Note: the PDK is modified. The flow below ran on ASAP7 with modified .lib files, in which the cells' delays, pin capacitances and power were randomly rescaled. The results are therefore not those of the original ASAP7. The other PDK files (.lef, .gds, wire RC) are unchanged.

===== src/rtl/knn_ctrl.sv =====
// Sequencing controller for one k-NN classification pass: clears the top-5
// selector, streams training pairs, aligns selector valid, drains, then votes.
module knn_ctrl #(
  parameter int N_TRAIN  = 64,
  parameter int ADDR_W   = 6,
  parameter int PIPE_LAT = 3
) (
  input  logic              clk,
  input  logic              reset,
  input  logic              start,
  input  logic              abort,
  output logic              rd_en,
  output logic [ADDR_W-1:0] rd_addr_a,
  output logic [ADDR_W-1:0] rd_addr_b,
  output logic              sel_reset,
  output logic              sel_valid,
  input  logic [1:0]        class1,
  input  logic [1:0]        class2,
  input  logic [1:0]        class3,
  input  logic [1:0]        class4,
  input  logic [1:0]        class5,
  output logic              busy,
  output logic              done,
  output logic [1:0]        result_class,
  output logic [2:0]        dbg_state
);

  localparam int N_PAIRS = N_TRAIN / 2;
  localparam int P_W     = ADDR_W - 1;
  localparam int D_W     = $clog2(PIPE_LAT + 1);
  localparam logic [P_W-1:0] P_LAST = P_W'(N_PAIRS - 1);
  localparam logic [D_W-1:0] D_LAST = D_W'(PIPE_LAT);

  typedef enum logic [2:0] {
    S_IDLE  = 3'd0,
    S_CLEAR = 3'd1,
    S_ISSUE = 3'd2,
    S_DRAIN = 3'd3,
    S_VOTE  = 3'd4,
    S_DONE  = 3'd5
  } state_t;

  // Handshake: rd_en qualifies rd_addr_a/b for exactly one cycle each;
  // sel_valid is rd_en delayed PIPE_LAT cycles, with no back-pressure.
  state_t               r_state;
  state_t               w_next;
  logic [P_W-1:0]       r_p;
  logic [D_W-1:0]       r_dcnt;
  logic [PIPE_LAT-1:0]  r_sr;
  logic [PIPE_LAT:0]    w_sr_ext;
  logic [1:0]           r_result;
  logic                 w_rd_en;
  logic [1:0]           w_cls [5];
  logic [2:0]           w_cnt [4];
  logic [1:0]           w_winner;
  logic [2:0]           w_best_cnt;

  always_ff @(posedge clk) begin
    if (reset) r_state <= S_IDLE;
    else       r_state <= w_next;
  end

  // abort dominates everything, including start in IDLE
  always_comb begin
    w_next = r_state;
    if (abort) begin
      w_next = S_IDLE;
    end else begin
      case (r_state)
        S_IDLE:  if (start) w_next = S_CLEAR;
        S_CLEAR: w_next = S_ISSUE;
        S_ISSUE: if (r_p == P_LAST) w_next = S_DRAIN;
        S_DRAIN: if (r_dcnt == D_LAST) w_next = S_VOTE;
        S_VOTE:  w_next = S_DONE;
        S_DONE:  w_next = S_IDLE;
        default: w_next = S_IDLE;
      endcase
    end
  end

  always_comb begin
    w_rd_en   = 1'b0;
    sel_reset = 1'b0;
    busy      = 1'b1;
    done      = 1'b0;
    case (r_state)
      S_IDLE:  busy      = 1'b0;
      S_CLEAR: sel_reset = 1'b1;
      S_ISSUE: w_rd_en   = 1'b1;
      S_DONE:  done      = 1'b1;
      default: ;
    endcase
  end

  // Pair counter only moves on entry to / inside ISSUE, so the addresses
  // hold their last value whenever rd_en is low.
  always_ff @(posedge clk) begin
    if (reset) begin
      r_p <= '0;
    end else if (r_state == S_CLEAR && w_next == S_ISSUE) begin
      r_p <= '0;
    end else if (r_state == S_ISSUE && w_next == S_ISSUE) begin
      r_p <= r_p + 1'b1;
    end
  end

  always_ff @(posedge clk) begin
    if (reset) begin
      r_dcnt <= '0;
    end else if (r_state != S_DRAIN) begin
      r_dcnt <= '0;
    end else begin
      r_dcnt <= r_dcnt + 1'b1;
    end
  end

  assign w_sr_ext = {r_sr, w_rd_en};

  always_ff @(posedge clk) begin
    if (reset || abort || r_state == S_CLEAR) begin
      r_sr <= '0;
    end else begin
      r_sr <= w_sr_ext[PIPE_LAT-1:0];
    end
  end

  assign w_cls[0] = class1;
  assign w_cls[1] = class2;
  assign w_cls[2] = class3;
  assign w_cls[3] = class4;
  assign w_cls[4] = class5;

  // Strict '>' while scanning nearest-first keeps the earliest tied class.
  always_comb begin
    for (int c = 0; c < 4; c++) w_cnt[c] = 3'd0;
    for (int i = 0; i < 5; i++) w_cnt[w_cls[i]] = w_cnt[w_cls[i]] + 3'd1;
    w_winner   = w_cls[0];
    w_best_cnt = w_cnt[w_cls[0]];
    for (int i = 1; i < 5; i++) begin
      if (w_cnt[w_cls[i]] > w_best_cnt) begin
        w_winner   = w_cls[i];
        w_best_cnt = w_cnt[w_cls[i]];
      end
    end
  end

  always_ff @(posedge clk) begin
    if (reset) begin
      r_result <= 2'd0;
    end else if (r_state == S_VOTE && !abort) begin
      r_result <= w_winner;
    end
  end

  assign rd_en        = w_rd_en;
  assign rd_addr_a    = {r_p, 1'b0};
  assign rd_addr_b    = {r_p, 1'b1};
  assign sel_valid    = r_sr[PIPE_LAT-1];
  assign result_class = r_result;
  assign dbg_state    = r_state;

endmodule


===== config.mk =====
export PLATFORM = asap7
export DESIGN_NAME = knn_ctrl
export DESIGN_NICKNAME = d
export VERILOG_FILES = /design/src/rtl/knn_ctrl.sv
export SDC_FILE = /design/constraint.sdc
export NUM_CORES = 1
export LEC_CHECK = 0
export ABC_AREA = 1
export BUFFER_PORTS_ARGS = -buffer_cell BUFx4_ASAP7_75t_R
export CAP_MARGIN = 20
export CORE_MARGIN = 0.75
export CORE_UTILIZATION = 30
export CORNER = TC
export CTS_CLUSTER_DIAMETER = 40
export DETAILED_ROUTE_END_ITERATION = 10
export SYNTH_ARGS = -nofsm -noshare
export SYNTH_HDL_FRONTEND = slang
export SYNTH_SLANG_ARGS = --single-unit
export TC_NLDM_LIB_FILES = /design/modified/asap7sc7p5t_AO_RVT_TT_nldm_211120.lib /design/modified/asap7sc7p5t_INVBUF_RVT_TT_nldm_220122.lib /design/modified/asap7sc7p5t_OA_RVT_TT_nldm_211120.lib /design/modified/asap7sc7p5t_SIMPLE_RVT_TT_nldm_211120.lib /design/modified/asap7sc7p5t_SEQ_RVT_TT_nldm_220123.lib

===== constraint.sdc =====
# times in ps, capacitances in fF
create_clock -name clk -period 1440 [get_ports clk]
set_clock_uncertainty 15 [all_clocks]
set_input_delay 360 -clock clk [delete_from_list [all_inputs] [get_ports clk]]
set_output_delay 360 -clock clk [all_outputs]
set_load 1 [all_outputs]

===== asap7_excerpts/config.mk =====
# Some lines of asap7/config.mk
# A value set with ?= is a default, which the design's own settings replace.
export DONT_USE_CELLS          = *x1p*_ASAP7* *xp*_ASAP7*
export DONT_USE_CELLS          += SDF* ICG*
export IO_PLACER_H             ?= M4
export IO_PLACER_V             ?= M5
export PLACE_DENSITY ?= 0.60
export MIN_ROUTING_LAYER       ?= M2
export MIN_CLK_ROUTING_LAYER   ?= M4
export MAX_ROUTING_LAYER       ?= M7

===== asap7_excerpts/tech.lef =====
# Some lines of asap7/lef/asap7_tech_1x_201209.lef
LAYER M1
  TYPE ROUTING ;
  DIRECTION VERTICAL ;
  PITCH 0.036 ;
  WIDTH 0.018 ;
END M1
LAYER M2
  TYPE ROUTING ;
  DIRECTION HORIZONTAL ;
  WIDTH 0.018 ;
  PITCH 0.045 0.036 ;
END M2
LAYER M3
  TYPE ROUTING ;
  DIRECTION VERTICAL ;
  PITCH 0.036 ;
  WIDTH 0.018 ;
END M3
LAYER M4
  TYPE ROUTING ;
  DIRECTION HORIZONTAL ;
  PITCH 0.048 ;
  WIDTH 0.024 ;
END M4
LAYER M5
  TYPE ROUTING ;
  DIRECTION VERTICAL ;
  PITCH 0.048 ;
  WIDTH 0.024 ;
END M5
LAYER M6
  TYPE ROUTING ;
  DIRECTION HORIZONTAL ;
  PITCH 0.064 ;
  WIDTH 0.032 ;
END M6
LAYER M7
  TYPE ROUTING ;
  DIRECTION VERTICAL ;
  PITCH 0.064 ;
  WIDTH 0.032 ;
  TYPE ROUTING ;
  DIRECTION VERTICAL ;
END M7
# Some lines of asap7/lef/asap7sc7p5t_28_R_1x_220121a.lef
SITE asap7sc7p5t
  CLASS CORE ;
  SIZE 0.054 BY 0.270 ;
END asap7sc7p5t

===== asap7_excerpts/setRC.tcl =====
# Some lines of asap7/setRC.tcl
# kohm/um and fF/um, for estimates until the routed wires are extracted.
set_layer_rc -layer M2 -resistance 4.62311E-02 -capacitance 1.84542E-01
set_layer_rc -layer M3 -resistance 3.63251E-02 -capacitance 1.53955E-01
set_layer_rc -layer M4 -resistance 2.03083E-02 -capacitance 1.89434E-01
set_layer_rc -layer M5 -resistance 1.93005E-02 -capacitance 1.71593E-01
set_layer_rc -layer M6 -resistance 1.18619E-02 -capacitance 1.76146E-01
set_layer_rc -layer M7 -resistance 1.25311E-02 -capacitance 1.47030E-01
set_wire_rc -signal -resistance 3.23151E-02 -capacitance 1.73323E-01
set_wire_rc -clock -resistance 5.13971E-02 -capacitance 1.44549E-01

===== asap7_excerpts/modified/cells.lib =====
/* Modified .lib (not the original ASAP7 values) */
/* Excerpt of the modified library that the flow read. It holds, for a selection of cell families,
   the type with the most total area after synthesis. It also covers part of the worst setup path
   after layout. Delay tables are given for some arcs of that path, cut to the rows and columns near
   its slews and loads. The other tables are samples, cut to their first index points. All files
   have the units and conditions of the first. Everything else is left out. */
/* /design/modified/asap7sc7p5t_AO_RVT_TT_nldm_211120.lib (modified) */
library (asap7sc7p5t_AO_RVT_TT_nldm_211120) {
  delay_model : table_lookup;
  capacitive_load_unit (1,ff);
  leakage_power_unit : "1pW";
  time_unit : "1ps";
  voltage_unit : "1V";
  nom_voltage : 0.7;
  lu_table_template (delay_template_7x7_x1) {
    variable_1 : input_net_transition;
    variable_2 : total_output_net_capacitance;
  }
  cell (AOI22x1_ASAP7_75t_R) {
    area : 0.1458;
    leakage_power () {
      value : 313.889;
    }
    pin (Y) {
      direction : output;
      function : "(!A1 * !B1) + (!A1 * !B2) + (!A2 * !B1) + (!A2 * !B2)";
      timing () {
        related_pin : "A1";
        timing_sense : negative_unate;
        timing_type : combinational;
        cell_rise (delay_template_7x7_x1) {
          index_1 ("5, 10, 20");
          index_2 ("0.72, 1.44, 2.88");
          values ( \
            "12.6266, 15.6821, 21.6956", \
            "14.2751, 17.2563, 23.2859", \
            "17.7737, 20.776, 26.8404" \
          );
        }
      }
    }
    pin (A1) {
      direction : input;
      capacitance : 0.996263;
      rise_capacitance : 0.996263;
      fall_capacitance : 0.979932;
    }
    pin (A2) {
      direction : input;
      capacitance : 1.12109;
      rise_capacitance : 1.12103;
      fall_capacitance : 1.12109;
    }
    pin (B1) {
      direction : input;
      capacitance : 0.909033;
      rise_capacitance : 0.909033;
      fall_capacitance : 0.908156;
    }
    pin (B2) {
      direction : input;
      capacitance : 1.04286;
      rise_capacitance : 1.02983;
      fall_capacitance : 1.04286;
    }
  }
}
/* /design/modified/asap7sc7p5t_INVBUF_RVT_TT_nldm_220122.lib (modified) */
library (asap7sc7p5t_INVBUF_RVT_TT_nldm_211120) {
  lu_table_template (delay_template_7x7_x1) {
    variable_1 : input_net_transition;
    variable_2 : total_output_net_capacitance;
  }
  power_lut_template (power_template_7x7_x1) {
    variable_1 : input_transition_time;
    variable_2 : total_output_net_capacitance;
  }
  cell (BUFx2_ASAP7_75t_R) {
    area : 0.0729;
    leakage_power () {
      value : 145.976;
    }
    pin (Y) {
      direction : output;
      function : "A";
    }
    pin (A) {
      direction : input;
      capacitance : 0.416738;
      rise_capacitance : 0.416738;
      fall_capacitance : 0.416699;
    }
  }
  cell (BUFx4_ASAP7_75t_R) {
    area : 0.10206;
    pin (Y) {
      direction : output;
      function : "A";
      timing () {
        related_pin : "A";
        timing_sense : positive_unate;
        timing_type : combinational;
        cell_fall (delay_template_7x7_x1) {
          index_1 ("5, 10");
          index_2 ("2.88, 5.76, 11.52");
          values ( \
            "25.1849, 28.6855, 34.3863", \
            "26.7783, 30.2585, 35.9604" \
          );
        }
      }
    }
    pin (A) {
      direction : input;
      capacitance : 0.420226;
      rise_capacitance : 0.420226;
      fall_capacitance : 0.420103;
    }
  }
  cell (INVx1_ASAP7_75t_R) {
    area : 0.04374;
    leakage_power () {
      value : 60.879;
    }
    pin (Y) {
      direction : output;
      function : "!A";
      internal_power () {
        related_pin : "A";
        rise_power (power_template_7x7_x1) {
          index_1 ("5, 10");
          index_2 ("0.72, 1.44, 2.88");
          values ( \
            "0.164128, 0.168422, 0.171323", \
            "0.15692, 0.160971, 0.162212" \
          );
        }
      }
    }
    pin (A) {
      direction : input;
      capacitance : 0.458747;
      rise_capacitance : 0.458747;
      fall_capacitance : 0.458539;
    }
  }
  cell (INVx2_ASAP7_75t_R) {
    area : 0.05832;
    pin (Y) {
      direction : output;
      function : "!A";
      timing () {
        related_pin : "A";
        timing_sense : negative_unate;
        timing_type : combinational;
        cell_fall (delay_template_7x7_x1) {
          index_1 ("10, 20");
          index_2 ("1.44, 2.88");
          values ( \
            "6.87115, 9.24901", \
            "9.01938, 12.1988" \
          );
        }
      }
    }
    pin (A) {
      direction : input;
      capacitance : 0.882679;
      rise_capacitance : 0.882679;
      fall_capacitance : 0.881791;
    }
  }
}
/* /design/modified/asap7sc7p5t_OA_RVT_TT_nldm_211120.lib (modified) */
library (asap7sc7p5t_OA_RVT_TT_nldm_211120) {
  lu_table_template (delay_template_7x7_x1) {
    variable_1 : input_net_transition;
    variable_2 : total_output_net_capacitance;
  }
  cell (OA21x2_ASAP7_75t_R) {
    area : 0.10206;
    leakage_power () {
      value : 222.278;
    }
    pin (Y) {
      direction : output;
      function : "(A1 * B) + (A2 * B)";
      timing () {
        related_pin : "A1";
        timing_sense : positive_unate;
        timing_type : combinational;
        cell_rise (delay_template_7x7_x1) {
          index_1 ("5, 10, 20");
          index_2 ("1.44, 2.88");
          values ( \
            "24.6108, 28.9139", \
            "26.3854, 30.6855", \
            "30.2478, 34.4826" \
          );
        }
      }
    }
    pin (A1) {
      direction : input;
      capacitance : 0.404919;
      rise_capacitance : 0.399416;
      fall_capacitance : 0.404919;
    }
    pin (A2) {
      direction : input;
      capacitance : 0.42697;
      rise_capacitance : 0.426265;
      fall_capacitance : 0.42697;
    }
    pin (B) {
      direction : input;
      capacitance : 0.418037;
      rise_capacitance : 0.418037;
      fall_capacitance : 0.412531;
    }
  }
}
/* /design/modified/asap7sc7p5t_SIMPLE_RVT_TT_nldm_211120.lib (modified) */
library (asap7sc7p5t_SIMPLE_RVT_TT_nldm_211120) {
  lu_table_template (delay_template_7x7_x1) {
    variable_1 : input_net_transition;
    variable_2 : total_output_net_capacitance;
  }
  power_lut_template (power_template_7x7_x1) {
    variable_1 : input_transition_time;
    variable_2 : total_output_net_capacitance;
  }
  cell (AND3x1_ASAP7_75t_R) {
    area : 0.08748;
    leakage_power () {
      value : 219.657;
    }
    pin (Y) {
      direction : output;
      function : "(A * B * C)";
      timing () {
        related_pin : "A";
        timing_sense : positive_unate;
        timing_type : combinational;
        cell_rise (delay_template_7x7_x1) {
          index_1 ("5, 10, 20");
          index_2 ("0.72, 1.44, 2.88");
          values ( \
            "29.3503, 34.4187, 43.0866", \
            "31.0867, 36.2185, 44.7868", \
            "34.9272, 39.9115, 48.5643" \
          );
        }
      }
    }
    pin (A) {
      direction : input;
      capacitance : 0.566165;
      rise_capacitance : 0.565538;
      fall_capacitance : 0.566165;
    }
    pin (B) {
      direction : input;
      capacitance : 0.530894;
      rise_capacitance : 0.530894;
      fall_capacitance : 0.519457;
    }
    pin (C) {
      direction : input;
      capacitance : 0.530198;
      rise_capacitance : 0.530198;
      fall_capacitance : 0.517706;
    }
  }
  cell (NAND2x1_ASAP7_75t_R) {
    area : 0.08748;
    pin (Y) {
      direction : output;
      function : "(!A) + (!B)";
      timing () {
        related_pin : "A";
        timing_sense : negative_unate;
        timing_type : combinational;
        cell_rise (delay_template_7x7_x1) {
          index_1 ("10, 20");
          index_2 ("0.72, 1.44, 2.88, 5.76");
          values ( \
            "12.939, 16.2148, 22.3803, 34.6533", \
            "16.8532, 20.0673, 26.3093, 38.5816" \
          );
        }
      }
    }
    pin (A) {
      direction : input;
      capacitance : 0.851557;
      rise_capacitance : 0.851557;
      fall_capacitance : 0.820415;
    }
    pin (B) {
      direction : input;
      capacitance : 0.851685;
      rise_capacitance : 0.850405;
      fall_capacitance : 0.851685;
    }
  }
  cell (NAND2x2_ASAP7_75t_R) {
    area : 0.1458;
    leakage_power () {
      value : 408.735;
    }
    pin (Y) {
      direction : output;
      function : "(!A) + (!B)";
    }
    pin (A) {
      direction : input;
      capacitance : 1.65296;
      rise_capacitance : 1.65296;
      fall_capacitance : 1.58888;
    }
    pin (B) {
      direction : input;
      capacitance : 1.75399;
      rise_capacitance : 1.7528;
      fall_capacitance : 1.75399;
    }
  }
  cell (NOR2x1_ASAP7_75t_R) {
    area : 0.08748;
    pin (Y) {
      direction : output;
      function : "(!A * !B)";
      timing () {
        related_pin : "B";
        timing_sense : negative_unate;
        timing_type : combinational;
        cell_rise (delay_template_7x7_x1) {
          index_1 ("10, 20, 40");
          index_2 ("0.72, 1.44");
          values ( \
            "7.77076, 10.1835", \
            "9.82232, 12.6602", \
            "12.5405, 16.3311" \
          );
        }
      }
    }
    pin (A) {
      direction : input;
      capacitance : 0.660898;
      rise_capacitance : 0.63607;
      fall_capacitance : 0.660898;
    }
    pin (B) {
      direction : input;
      capacitance : 0.671339;
      rise_capacitance : 0.671339;
      fall_capacitance : 0.669709;
    }
  }
  cell (NOR3x1_ASAP7_75t_R) {
    area : 0.16038;
    leakage_power () {
      value : 130.224;
    }
    pin (Y) {
      direction : output;
      function : "(!A * !B * !C)";
      timing () {
        related_pin : "A";
        timing_sense : negative_unate;
        timing_type : combinational;
        cell_rise (delay_template_7x7_x1) {
          index_1 ("5, 10, 20, 40");
          index_2 ("0.72, 1.44, 2.88");
          values ( \
            "7.33068, 9.72088, 14.3638", \
            "8.40808, 10.8646, 15.473", \
            "10.3255, 13.1505, 17.7786", \
            "12.9017, 16.4113, 22.3138" \
          );
        }
        cell_fall (delay_template_7x7_x1) {
          index_1 ("10, 20, 40");
          index_2 ("0.72, 1.44, 2.88, 5.76");
          values ( \
            "8.19536, 10.1831, 14.1218, 21.7923", \
            "10.4572, 12.8914, 16.8834, 24.4631", \
            "13.6154, 16.8341, 22.0102, 30.0494" \
          );
        }
      }
      internal_power () {
        related_pin : "C";
        rise_power (power_template_7x7_x1) {
          index_1 ("5, 10, 20");
          index_2 ("0.72, 1.44");
          values ( \
            "0.959597, 0.960972", \
            "0.954746, 0.958076", \
            "0.949048, 0.951864" \
          );
        }
      }
    }
    pin (A) {
      direction : input;
      capacitance : 0.868454;
      rise_capacitance : 0.868454;
      fall_capacitance : 0.866422;
    }
    pin (B) {
      direction : input;
      capacitance : 0.843619;
      rise_capacitance : 0.8098;
      fall_capacitance : 0.843619;
    }
    pin (C) {
      direction : input;
      capacitance : 0.815232;
      rise_capacitance : 0.777843;
      fall_capacitance : 0.815232;
    }
  }
  cell (OR3x1_ASAP7_75t_R) {
    area : 0.08748;
    leakage_power () {
      value : 160.034;
    }
    pin (Y) {
      direction : output;
      function : "(A) + (B) + (C)";
      timing () {
        related_pin : "A";
        timing_sense : positive_unate;
        timing_type : combinational;
        cell_rise (delay_template_7x7_x1) {
          index_1 ("5, 10, 20");
          index_2 ("0.72, 1.44");
          values ( \
            "10.6438, 13.092", \
            "11.9843, 14.4279", \
            "14.2843, 16.7338" \
          );
        }
      }
    }
    pin (A) {
      direction : input;
      capacitance : 0.431802;
      rise_capacitance : 0.431802;
      fall_capacitance : 0.430271;
    }
    pin (B) {
      direction : input;
      capacitance : 0.403735;
      rise_capacitance : 0.395472;
      fall_capacitance : 0.403735;
    }
    pin (C) {
      direction : input;
      capacitance : 0.403944;
      rise_capacitance : 0.39491;
      fall_capacitance : 0.403944;
    }
  }
  cell (TIEHIx1_ASAP7_75t_R) {
    area : 0.04374;
    leakage_power () {
      value : 1.42047;
    }
    pin (H) {
      direction : output;
      function : "1";
    }
  }
  cell (XOR2x2_ASAP7_75t_R) {
    area : 0.16038;
    leakage_power () {
      value : 469.018;
    }
    pin (Y) {
      direction : output;
      function : "(A * !B) + (!A * B)";
      timing () {
        related_pin : "A";
        timing_sense : positive_unate;
        timing_type : combinational;
        when : "!B";
        cell_rise (delay_template_7x7_x1) {
          index_1 ("5, 10");
          index_2 ("1.44, 2.88");
          values ( \
            "22.6214, 26.4579", \
            "23.806, 27.6399" \
          );
        }
      }
    }
    pin (A) {
      direction : input;
      capacitance : 0.607752;
      rise_capacitance : 0.553837;
      fall_capacitance : 0.607752;
    }
    pin (B) {
      direction : input;
      capacitance : 0.64154;
      rise_capacitance : 0.64154;
      fall_capacitance : 0.636462;
    }
  }
}
/* /design/modified/asap7sc7p5t_SEQ_RVT_TT_nldm_220123.lib (modified) */
library (asap7sc7p5t_SEQ_RVT_TT_nldm_220123) {
  lu_table_template (delay_template_7x7) {
    variable_1 : input_net_transition;
    variable_2 : total_output_net_capacitance;
  }
  power_lut_template (passive_power_template_7x1) {
    variable_1 : input_transition_time;
  }
  cell (DFFHQNx1_ASAP7_75t_R) {
    area : 0.2916;
    leakage_power () {
      value : 461.771;
    }
    pin (QN) {
      direction : output;
      function : "IQN";
      timing () {
        related_pin : "CLK";
        timing_sense : non_unate;
        timing_type : rising_edge;
        cell_rise (delay_template_7x7) {
          index_1 ("5, 10, 20");
          index_2 ("0.72, 1.44");
          values ( \
            "60.4824, 66.7685", \
            "62.7086, 69.0017", \
            "66.9118, 73.2067" \
          );
        }
      }
    }
    pin (CLK) {
      direction : input;
      capacitance : 0.455747;
      rise_capacitance : 0.455488;
      fall_capacitance : 0.455747;
      internal_power () {
        when : "(!D * !QN)";
        fall_power (passive_power_template_7x1) {
          index_1 ("5, 10");
          values ( \
            "0.757465, 0.752935" \
          );
        }
      }
    }
    pin (D) {
      direction : input;
      capacitance : 0.536469;
      rise_capacitance : 0.536469;
      fall_capacitance : 0.533478;
    }
    ff (IQN,IQNN) {
      clocked_on : "CLK";
      next_state : "!D";
    }
  }
}

The following results are with the modified .lib, not the original.
==> After elaboration in Yosys (flattened, before gate mapping) <==
Cells that the tools add are included.
{ "word_totals": {"ff_bits": 15, "inputBits": 14, "output_inout_bits": 22} }
{ "op_classes": {"n_addsub": 7, "order_cmp": 14, "n_eq_ne": 9, "muxes": 60, "bitwise_logic": 6, "reduce_logical": 14} }
{ "op_table": {"columns": ["op", "count"], "rows": [
  ["$mux W3", 32],
  ["$bmux W3 S2", 10],
  ["$bwmux W12", 4],
  ["$demux W3 S2", 5],
  ["$add A3 B1 Y3 const B", 5],
  ["$ge A3 B3 Y1 const B", 5],
  ["$lt A3 B1 Y1 const B", 5],
  ["$not A2 Y3", 5],
  ["$pmux W3 S5", 1],
  ["$and A12 B12 Y12", 1],
  ["$gt A3 B3 Y1", 4],
  ["$eq A3 B2 Y1 const B", 3],
  ["$logic_and A1 B1 Y1", 8],
  ["$mux W2", 4],
  ["$eq A3 B3 Y1 const B", 2],
  ["$add A5 B1 Y5 const B", 1],
  ["$eq A5 B5 Y1 const B", 1],
  ["$mux W1", 4],
  ["$reduce_or A2 Y1", 2],
  ["$eq A3 B1 Y1 const B", 1],
  ["$logic_not A3 Y1", 1],
  ["$ne A3 B2 Y1 const B", 1],
  ["$add A2 B1 Y2 const B", 1],
  ["$eq A2 B2 Y1 const B", 1],
  ["2 further kinds", 3]
]} }

==> Longest topological paths before layout <==
{ "depth": {"ltp_word": 37, "ltp_mapped": 36, "depth_no_buf": 36} }

==> Least setup slack after synthesis <==
Ideal clock, no wire load.
{ "synth_timing": {"path_kind": "input to register", "start": "in class1[0]", "end": "reg r_result[0] (netlist: result_class[0])", "setup_time_ps": 18.0, "arrival_ps": 755.4, "required_time_ps": 1407.0, "setup_slack_ps": 651.6, "path_stages": 28, "path_buffers": 1, "cell_sequence": "BUFx12f -> NAND2x2 -> NOR2x1 -> NOR2x1 -> NOR2x1 -> NOR2x1 -> INVx2 -> NOR2x2 -> NOR3x1 -> NOR3x1 -> NOR2x1 -> AOI21x1 -> NOR3x1 -> NOR3x1 -> NOR2x2 -> AOI21x1 -> NOR3x1 -> NOR3x1 -> NOR2x1 -> INVx2 -> NOR2x1 -> AO21x1 -> NOR3x1 -> AND2x4 -> AOI21x1 -> INVx2 -> NOR2x2 -> NOR2x2"} }
{ "synth_via": {"elab_chain_cells": 37, "word_cells_on_any_way": 57, "cone_classes": "add/sub (5); order compare (6); mux (43); bitwise (2); reduce/logical (1)"} }
{ "synth_rtl": {"columns": ["element", "line", "text"], "rows": [
  ["start, declared", "17", "input logic [1:0] class1,"],
  ["$not A2 Y3 (implied by the code)", "136, 138", null],
  ["$bmux W3 S2 (tied with other cells)", "136", "for (int i = 0; i < 5; i++) w_cnt[w_cls[i]] = w_cnt[w_cls[i]] + 3'd1;"],
  ["$mux W3 (implied by the code) or $logic_and A1 B1 Y1 (tied branches)", "136", null],
  ["$mux W3 (implied by the code)", "136", null],
  ["$add A3 B1 Y3 or $demux W3 S2 (tied branches)", "136", null],
  ["$and A12 B12 Y12 (no source line)", null, null],
  ["$bmux W3 S2", "136", null],
  ["$mux W3 (implied by the code) (2 in series)", "136", null],
  ["(+20 left out)", null, null],
  ["$gt A3 B3 Y1", "140", "if (w_cnt[w_cls[i]] > w_best_cnt) begin"],
  ["$mux W3", "140", null],
  ["$gt A3 B3 Y1", "140", null],
  ["$mux W3", "140", null],
  ["$gt A3 B3 Y1", "140", null],
  ["$mux W3", "140", null],
  ["$gt A3 B3 Y1", "140", null],
  ["$mux W2 *", "140", null],
  ["end signal, assigned", "151", "r_result <= w_winner;"],
  ["end, declared", "51", "logic [1:0] r_result;"]
]} }
Mark *: on every way between the ends. The rest lies on a longest branch, timed or not. The select of a mux whose other input is x is not followed.
A chain may end at the register's enable or synchronous reset.

==> Worst setup path after layout <==
{ "layout_timing": {"start": "in class1[1]", "end": "reg r_result[0] (netlist: result_class[0])"} }
{ "layout_via": {"elab_chain_cells": 37, "word_cells_on_any_way": 57, "cone_classes": "add/sub (5); order compare (6); mux (43); bitwise (2); reduce/logical (1)"} }
{ "layout_rtl": {"columns": ["element", "line"], "rows": [
  ["$not A2 Y3 (implied by the code) *", "136, 138"],
  ["$bmux W3 S2 (tied with other cells)", "136"],
  ["$mux W3 (implied by the code) or $logic_and A1 B1 Y1 (tied branches)", "136"],
  ["$mux W3 (implied by the code)", "136"],
  ["$add A3 B1 Y3 or $demux W3 S2 (tied branches)", "136"],
  ["$and A12 B12 Y12 (no source line)", null],
  ["$bmux W3 S2", "136"],
  ["$mux W3 (implied by the code) (2 in series)", "136"],
  ["(+20 left out)", null],
  ["$gt A3 B3 Y1", "140"],
  ["$mux W3", "140"],
  ["$gt A3 B3 Y1", "140"],
  ["$mux W3", "140"],
  ["$gt A3 B3 Y1", "140"],
  ["$mux W3", "140"],
  ["$gt A3 B3 Y1", "140"],
  ["$mux W2 *", "140"]
]} }
Marks and branches as above.

==> Use of the excerpt's cells after synthesis <==
{ "synth_cell_usage": {"columns": ["cell_type", "count", "area_um2"], "rows": [
  ["NOR3x1", 51, 8.179],
  ["NOR2x1", 89, 7.786],
  ["DFFHQNx1", 15, 4.374],
  ["INVx1", 57, 2.493],
  ["OA21x2", 17, 1.735],
  ["XOR2x2", 8, 1.283],
  ["AND3x1", 12, 1.050],
  ["INVx2", 18, 1.050],
  ["AOI22x1", 6, 0.875],
  ["BUFx2", 12, 0.875],
  ["NAND2x2", 6, 0.875],
  ["NAND2x1", 7, 0.612],
  ["OR3x1", 2, 0.175],
  ["TIEHIx1", 1, 0.044],
  ["other types (18)", 59, 8.077],
  ["all cells", 360, 39.483]
]} }

==> Worst setup path after layout, arc by arc <==
Extracted parasitics: loads include the wires, and delays are computed at the effective capacitance, not at the whole load.
{ "layout_path_start": {"path_kind": "input to register", "port_arrival_ps": 360.0} }
{ "layout_arcs": {"columns": ["cell_type", "arc", "edges", "wire_delay_in_ps", "input_transition_ps", "fanout", "output_load_fF", "arc_delay_ps", "t_out_ps"], "rows": [
  ["BUFx4", "A->Y", "fall->fall", 0.0, 0.1, 5, 7.31, 28.0, 388.0],
  ["INVx4", "A->Y", "fall->rise", 1.8, 21.6, 3, 3.99, 12.1, 401.9],
  ["NOR2x2", "B->Y", "rise->fall", 0.3, 14.1, 3, 4.05, 11.8, 414.0],
  ["INVx4", "A->Y", "fall->rise", 0.4, 18.6, 3, 4.02, 11.3, 425.7],
  ["NOR2x2", "B->Y", "rise->fall", 0.4, 13.5, 3, 4.08, 11.8, 437.9],
  ["NOR2x2", "B->Y", "fall->rise", 0.1, 16.6, 2, 1.80, 9.9, 447.9],
  ["NOR2x1", "B->Y", "rise->fall", 0.1, 11.7, 1, 0.77, 7.7, 455.7],
  ["NOR2x1", "B->Y", "fall->rise", 0.1, 14.1, 1, 0.92, 9.3, 465.1],
  ["INVx2", "A->Y", "rise->fall", 0.0, 11.2, 1, 1.38, 7.0, 472.1],
  ["NOR2x2", "B->Y", "fall->rise", 0.1, 7.0, 4, 4.07, 11.2, 483.4],
  ["NOR3x1", "A->Y", "rise->fall", 0.3, 18.3, 2, 1.87, 13.5, 497.2],
  ["NOR3x1", "A->Y", "fall->rise", 0.2, 20.9, 1, 0.79, 10.7, 508.2],
  ["(+8 left out)", null, null, null, null, null, null, null, null],
  ["NOR2x1", "A->Y", "rise->fall", 0.1, 17.4, 2, 1.59, 12.8, 695.2],
  ["NAND2x1", "A->Y", "fall->rise", 0.1, 14.0, 2, 1.48, 17.9, 713.3],
  ["NOR2x1", "A->Y", "rise->fall", 0.1, 21.7, 2, 2.45, 16.2, 729.6],
  ["NOR2x2", "B->Y", "fall->rise", 0.3, 19.3, 5, 4.21, 14.6, 744.5],
  ["NOR2x1", "B->Y", "rise->fall", 0.3, 20.1, 1, 0.96, 10.2, 754.9],
  ["NOR3x1", "A->Y", "fall->rise", 0.1, 12.1, 1, 1.38, 11.1, 766.1],
  ["NOR2x2", "B->Y", "rise->fall", 0.1, 15.9, 3, 3.33, 11.4, 777.6],
  ["NOR2x2", "B->Y", "fall->rise", 0.1, 14.1, 2, 1.48, 8.8, 786.5],
  ["NOR2x1", "B->Y", "rise->fall", 0.1, 10.2, 1, 0.95, 7.9, 794.5],
  ["NOR3x1", "A->Y", "fall->rise", 0.1, 9.7, 1, 1.54, 11.1, 805.6],
  ["NOR2x2", "B->Y", "rise->fall", 0.2, 17.0, 1, 1.37, 8.7, 814.5],
  ["NOR2x2", "B->Y", "fall->rise", 0.1, 8.2, 1, 0.57, 6.0, 820.6]
]} }
{ "layout_capture": {"arrival_ps": 820.6, "required_time_ps": 1458.6, "setup_slack_ps": 638.0} }

The following results are with the modified .lib, not the original.
==> results.sh <==
export IMPL_htreeDepth=1
export IMPL_fin_area_um2=44.5
export IMPL_path_max_fanout=9
export IMPL_dieWidth_um=13.0
export IMPL_slowest_stage="AOI21x1"
export IMPL_first_pass_iters=2
export IMPL_drive_gt1_frac=0.326
export IMPL_gp_congestion=0.546
export IMPL_cp_arrival_ps=821
export IMPL_finalHoldViolCount=0
export IMPL_yosysWarnings=1
export IMPL_drt_wl_total_um=696
export IMPL_start_util=0.304
export IMPL_finalCriticalPeriod_ps=802
export IMPL_dr_first_iter_drc_count=17
export IMPL_fin_nets=399
export IMPL_dpl_instance_area_um2=44.2
export IMPL_slew_headroom=0.731
export IMPL_crit_path_end_kind="register"
export IMPL_ios=36
export IMPL_cpPeakStageDelay_ps=44
export IMPL_dpl_hpwl_um=624
export IMPL_clockRootBuffer="BUFx4"
export IMPL_grt_pass1_wl_um=1160
export IMPL_period_share=0.557
export IMPL_cts_buffer_depth=2
export IMPL_ctsResizeCount=0
export IMPL_cap_violations=0
export IMPL_cp_data_required_time_ps=1459
export IMPL_n_antenna_cell=0
export IMPL_syn_nets=374
export IMPL_cts_inserted_buffers=3
export IMPL_cts_setup_buffers=0
export IMPL_track_usage=0.0531
export IMPL_routed_via_density=5.69
export IMPL_syn2layout_area_growth_pct=12.8
export IMPL_cpMostUsedCell="NOR2x2"
export IMPL_die_area_um2=168
export IMPL_criticalPathCategory="in -> reg"
export IMPL_setup_viol=0
export IMPL_drc=0
export IMPL_status="completed"
export IMPL_ys_ff_latch=15
export IMPL_async_flop_share=0
export IMPL_postRouteAntennaNets=0
export IMPL_rows=42
export IMPL_syn_area_per_cell_um2=0.110
export IMPL_route_vias_total=2663
export IMPL_peakVddDrop_uv=349
export IMPL_ctsHoldBuffers=0
export IMPL_fmax_ghz=1.25
export IMPL_tns_ps=0
export IMPL_fin_total_pwr_mw=0.0654
export IMPL_first_global_vias=2561
export IMPL_synth_main_ff_cell="DFFHQNx1"
export IMPL_fill_cells=677
export IMPL_startpoint_type="input port"
export IMPL_avgRoutedWirePerCell_um=1.49
export IMPL_grt_max_degree=10
export IMPL_coreArea_um2=130
export IMPL_syn_cell_area_um2=39.5
export IMPL_worst_pin_slew_ps=86.1
export IMPL_hp_class="reg -> reg"
export IMPL_p_leak_nw=51.9
export IMPL_clock_latency_ps=47
export IMPL_ys_types=32
export IMPL_r2r_cells=13
export IMPL_cts_tree="done"
export IMPL_hold_depth=2
export IMPL_gr_total_overflow=0
export IMPL_rsz0062_at_grt="false"
export IMPL_cts_sinks=15
export IMPL_slew_viol_final=0
export IMPL_clkTransAtPathRegs_ps=18
export IMPL_io_buffers=33
export IMPL_yosysSeqAreaShare=0.111
export IMPL_synth_cells=360
export IMPL_die_h_um=13.0
export IMPL_pwr_density_cell_nw_per_um2=1470
-- flip-flops by register name, indices dropped and copies added, names as in the netlist --
| signal | count |
|---|---|
| r_dcnt | 2 |
| dbg_state | 3 |
| r_p | 5 |
| r_sr | 3 |
| result_class | 2 |
-- routing by layer --
metal  wire (µm)  global-route usage  vias up
M1             -                   -     1143
M2           289               0.120     1414
M3           357               0.117       83
M4            34             0.00770       23
M5            15             0.00918        0
M6             0                   0        0
M7             0                   0        -
-- path summary, 6_finish.rpt --
check                          start                            to  slack, ps
max                        class1[1]  result_class[0]$_SDFFE_PP0P_        638
min               r_sr[0]$_SDFF_PP0_            r_sr[1]$_SDFF_PP0_         56
max reg2reg  dbg_state[1]$_SDFF_PP0_           r_p[2]$_SDFFE_PP0P_       1060
min reg2reg       r_sr[0]$_SDFF_PP0_            r_sr[1]$_SDFF_PP0_         56
-- layout by cell type, fill, tap and decap left out, types with 2 or more instances in the layout --
master	Yosys	routed
AO21x1	3	3
NAND2x2	6	6
BUFx4	0	36
AOI21x1	7	7
DFFHQNx1	15	15
INVx4	2	2
INVx1	57	57
INVx3	1	2
INVx2	18	18
NOR2x2	16	16
AND2x4	4	4
NAND2x1	7	7
XOR2x2	8	8
AND2x2	9	9
NOR3x1	51	51
OA22x2	2	2
XOR2x1	5	5
OA21x2	17	17
AOI22x1	6	6
NOR3x2	2	2
AND3x1	12	12
OR3x1	2	2
NOR2x1	89	89
-- worst max-delay path: cells and delay by family --
family	cells	cell delay [ps]
and+or+nand+nor	26	326
AOI/OAI and AO/OA	2	68
buffers and inverters	4	58
-- where the power goes --
group	leakage [nW]	switching (mW)	internal [mW]
sequential	6.60	0.0000320	0.0164
clock	0.475	0.00392	0.00617
combinational	44.8	0.0172	0.0217
-- cells by family after synthesis --
logic type / Yosys count / synth area share
flops: 15 / 0.111
other cells: 2 / 0.00222
xor+xnor: 13 / 0.0547
simple gates: 201 / 0.594
buf+inv: 91 / 0.125
compound gates: 38 / 0.113
-- area by class of cell --
class,instances,area [µm²],area share
clock buffers,3,0.306,0.00687
clock inverters,1,0.0729,0.00164
inverters,78,3.79,0.0851
multi-input cells,252,30.1,0.676
flip-flops and latches,15,4.37,0.0982
well taps,84,2.45,0.0550
tie cells,2,0.0875,0.00196
repair buffers,33,3.37,0.0756
-- stage by stage --
step / hold slack (ps) / utilization / cells / setup WS [ps]
CTS: 56.5 / 0.343 / 468 / 641
floorplan: 55.8 / - / 360 / 652
global route: 59.7 / 0.343 / 468 / 609
finish: 56.3 / 0.343 / 468 / 638
detailed placement: 56.4 / 0.340 / 464 / 588
global placement: 56.3 / 0.340 / 464 / 594
-- cell usage after synthesis (3+ instances only) --
library cell / number / share of area
NOR2x1: 89 / 0.20
INVx1: 57 / 0.063
NOR3x1: 51 / 0.21
INVx2: 18 / 0.027
OA21x2: 17 / 0.044
NOR2x2: 16 / 0.059
DFFHQNx1: 15 / 0.11
AND3x1: 12 / 0.027
BUFx2: 12 / 0.022
AND2x2: 9 / 0.020
XOR2x2: 8 / 0.032
AOI21x1: 7 / 0.021
NAND2x1: 7 / 0.016
AOI22x1: 6 / 0.022
NAND2x2: 6 / 0.022
XOR2x1: 5 / 0.022
AND2x4: 4 / 0.015
AO21x1: 3 / 0.0066
Note: power is estimated with default switching activity, not from simulation.
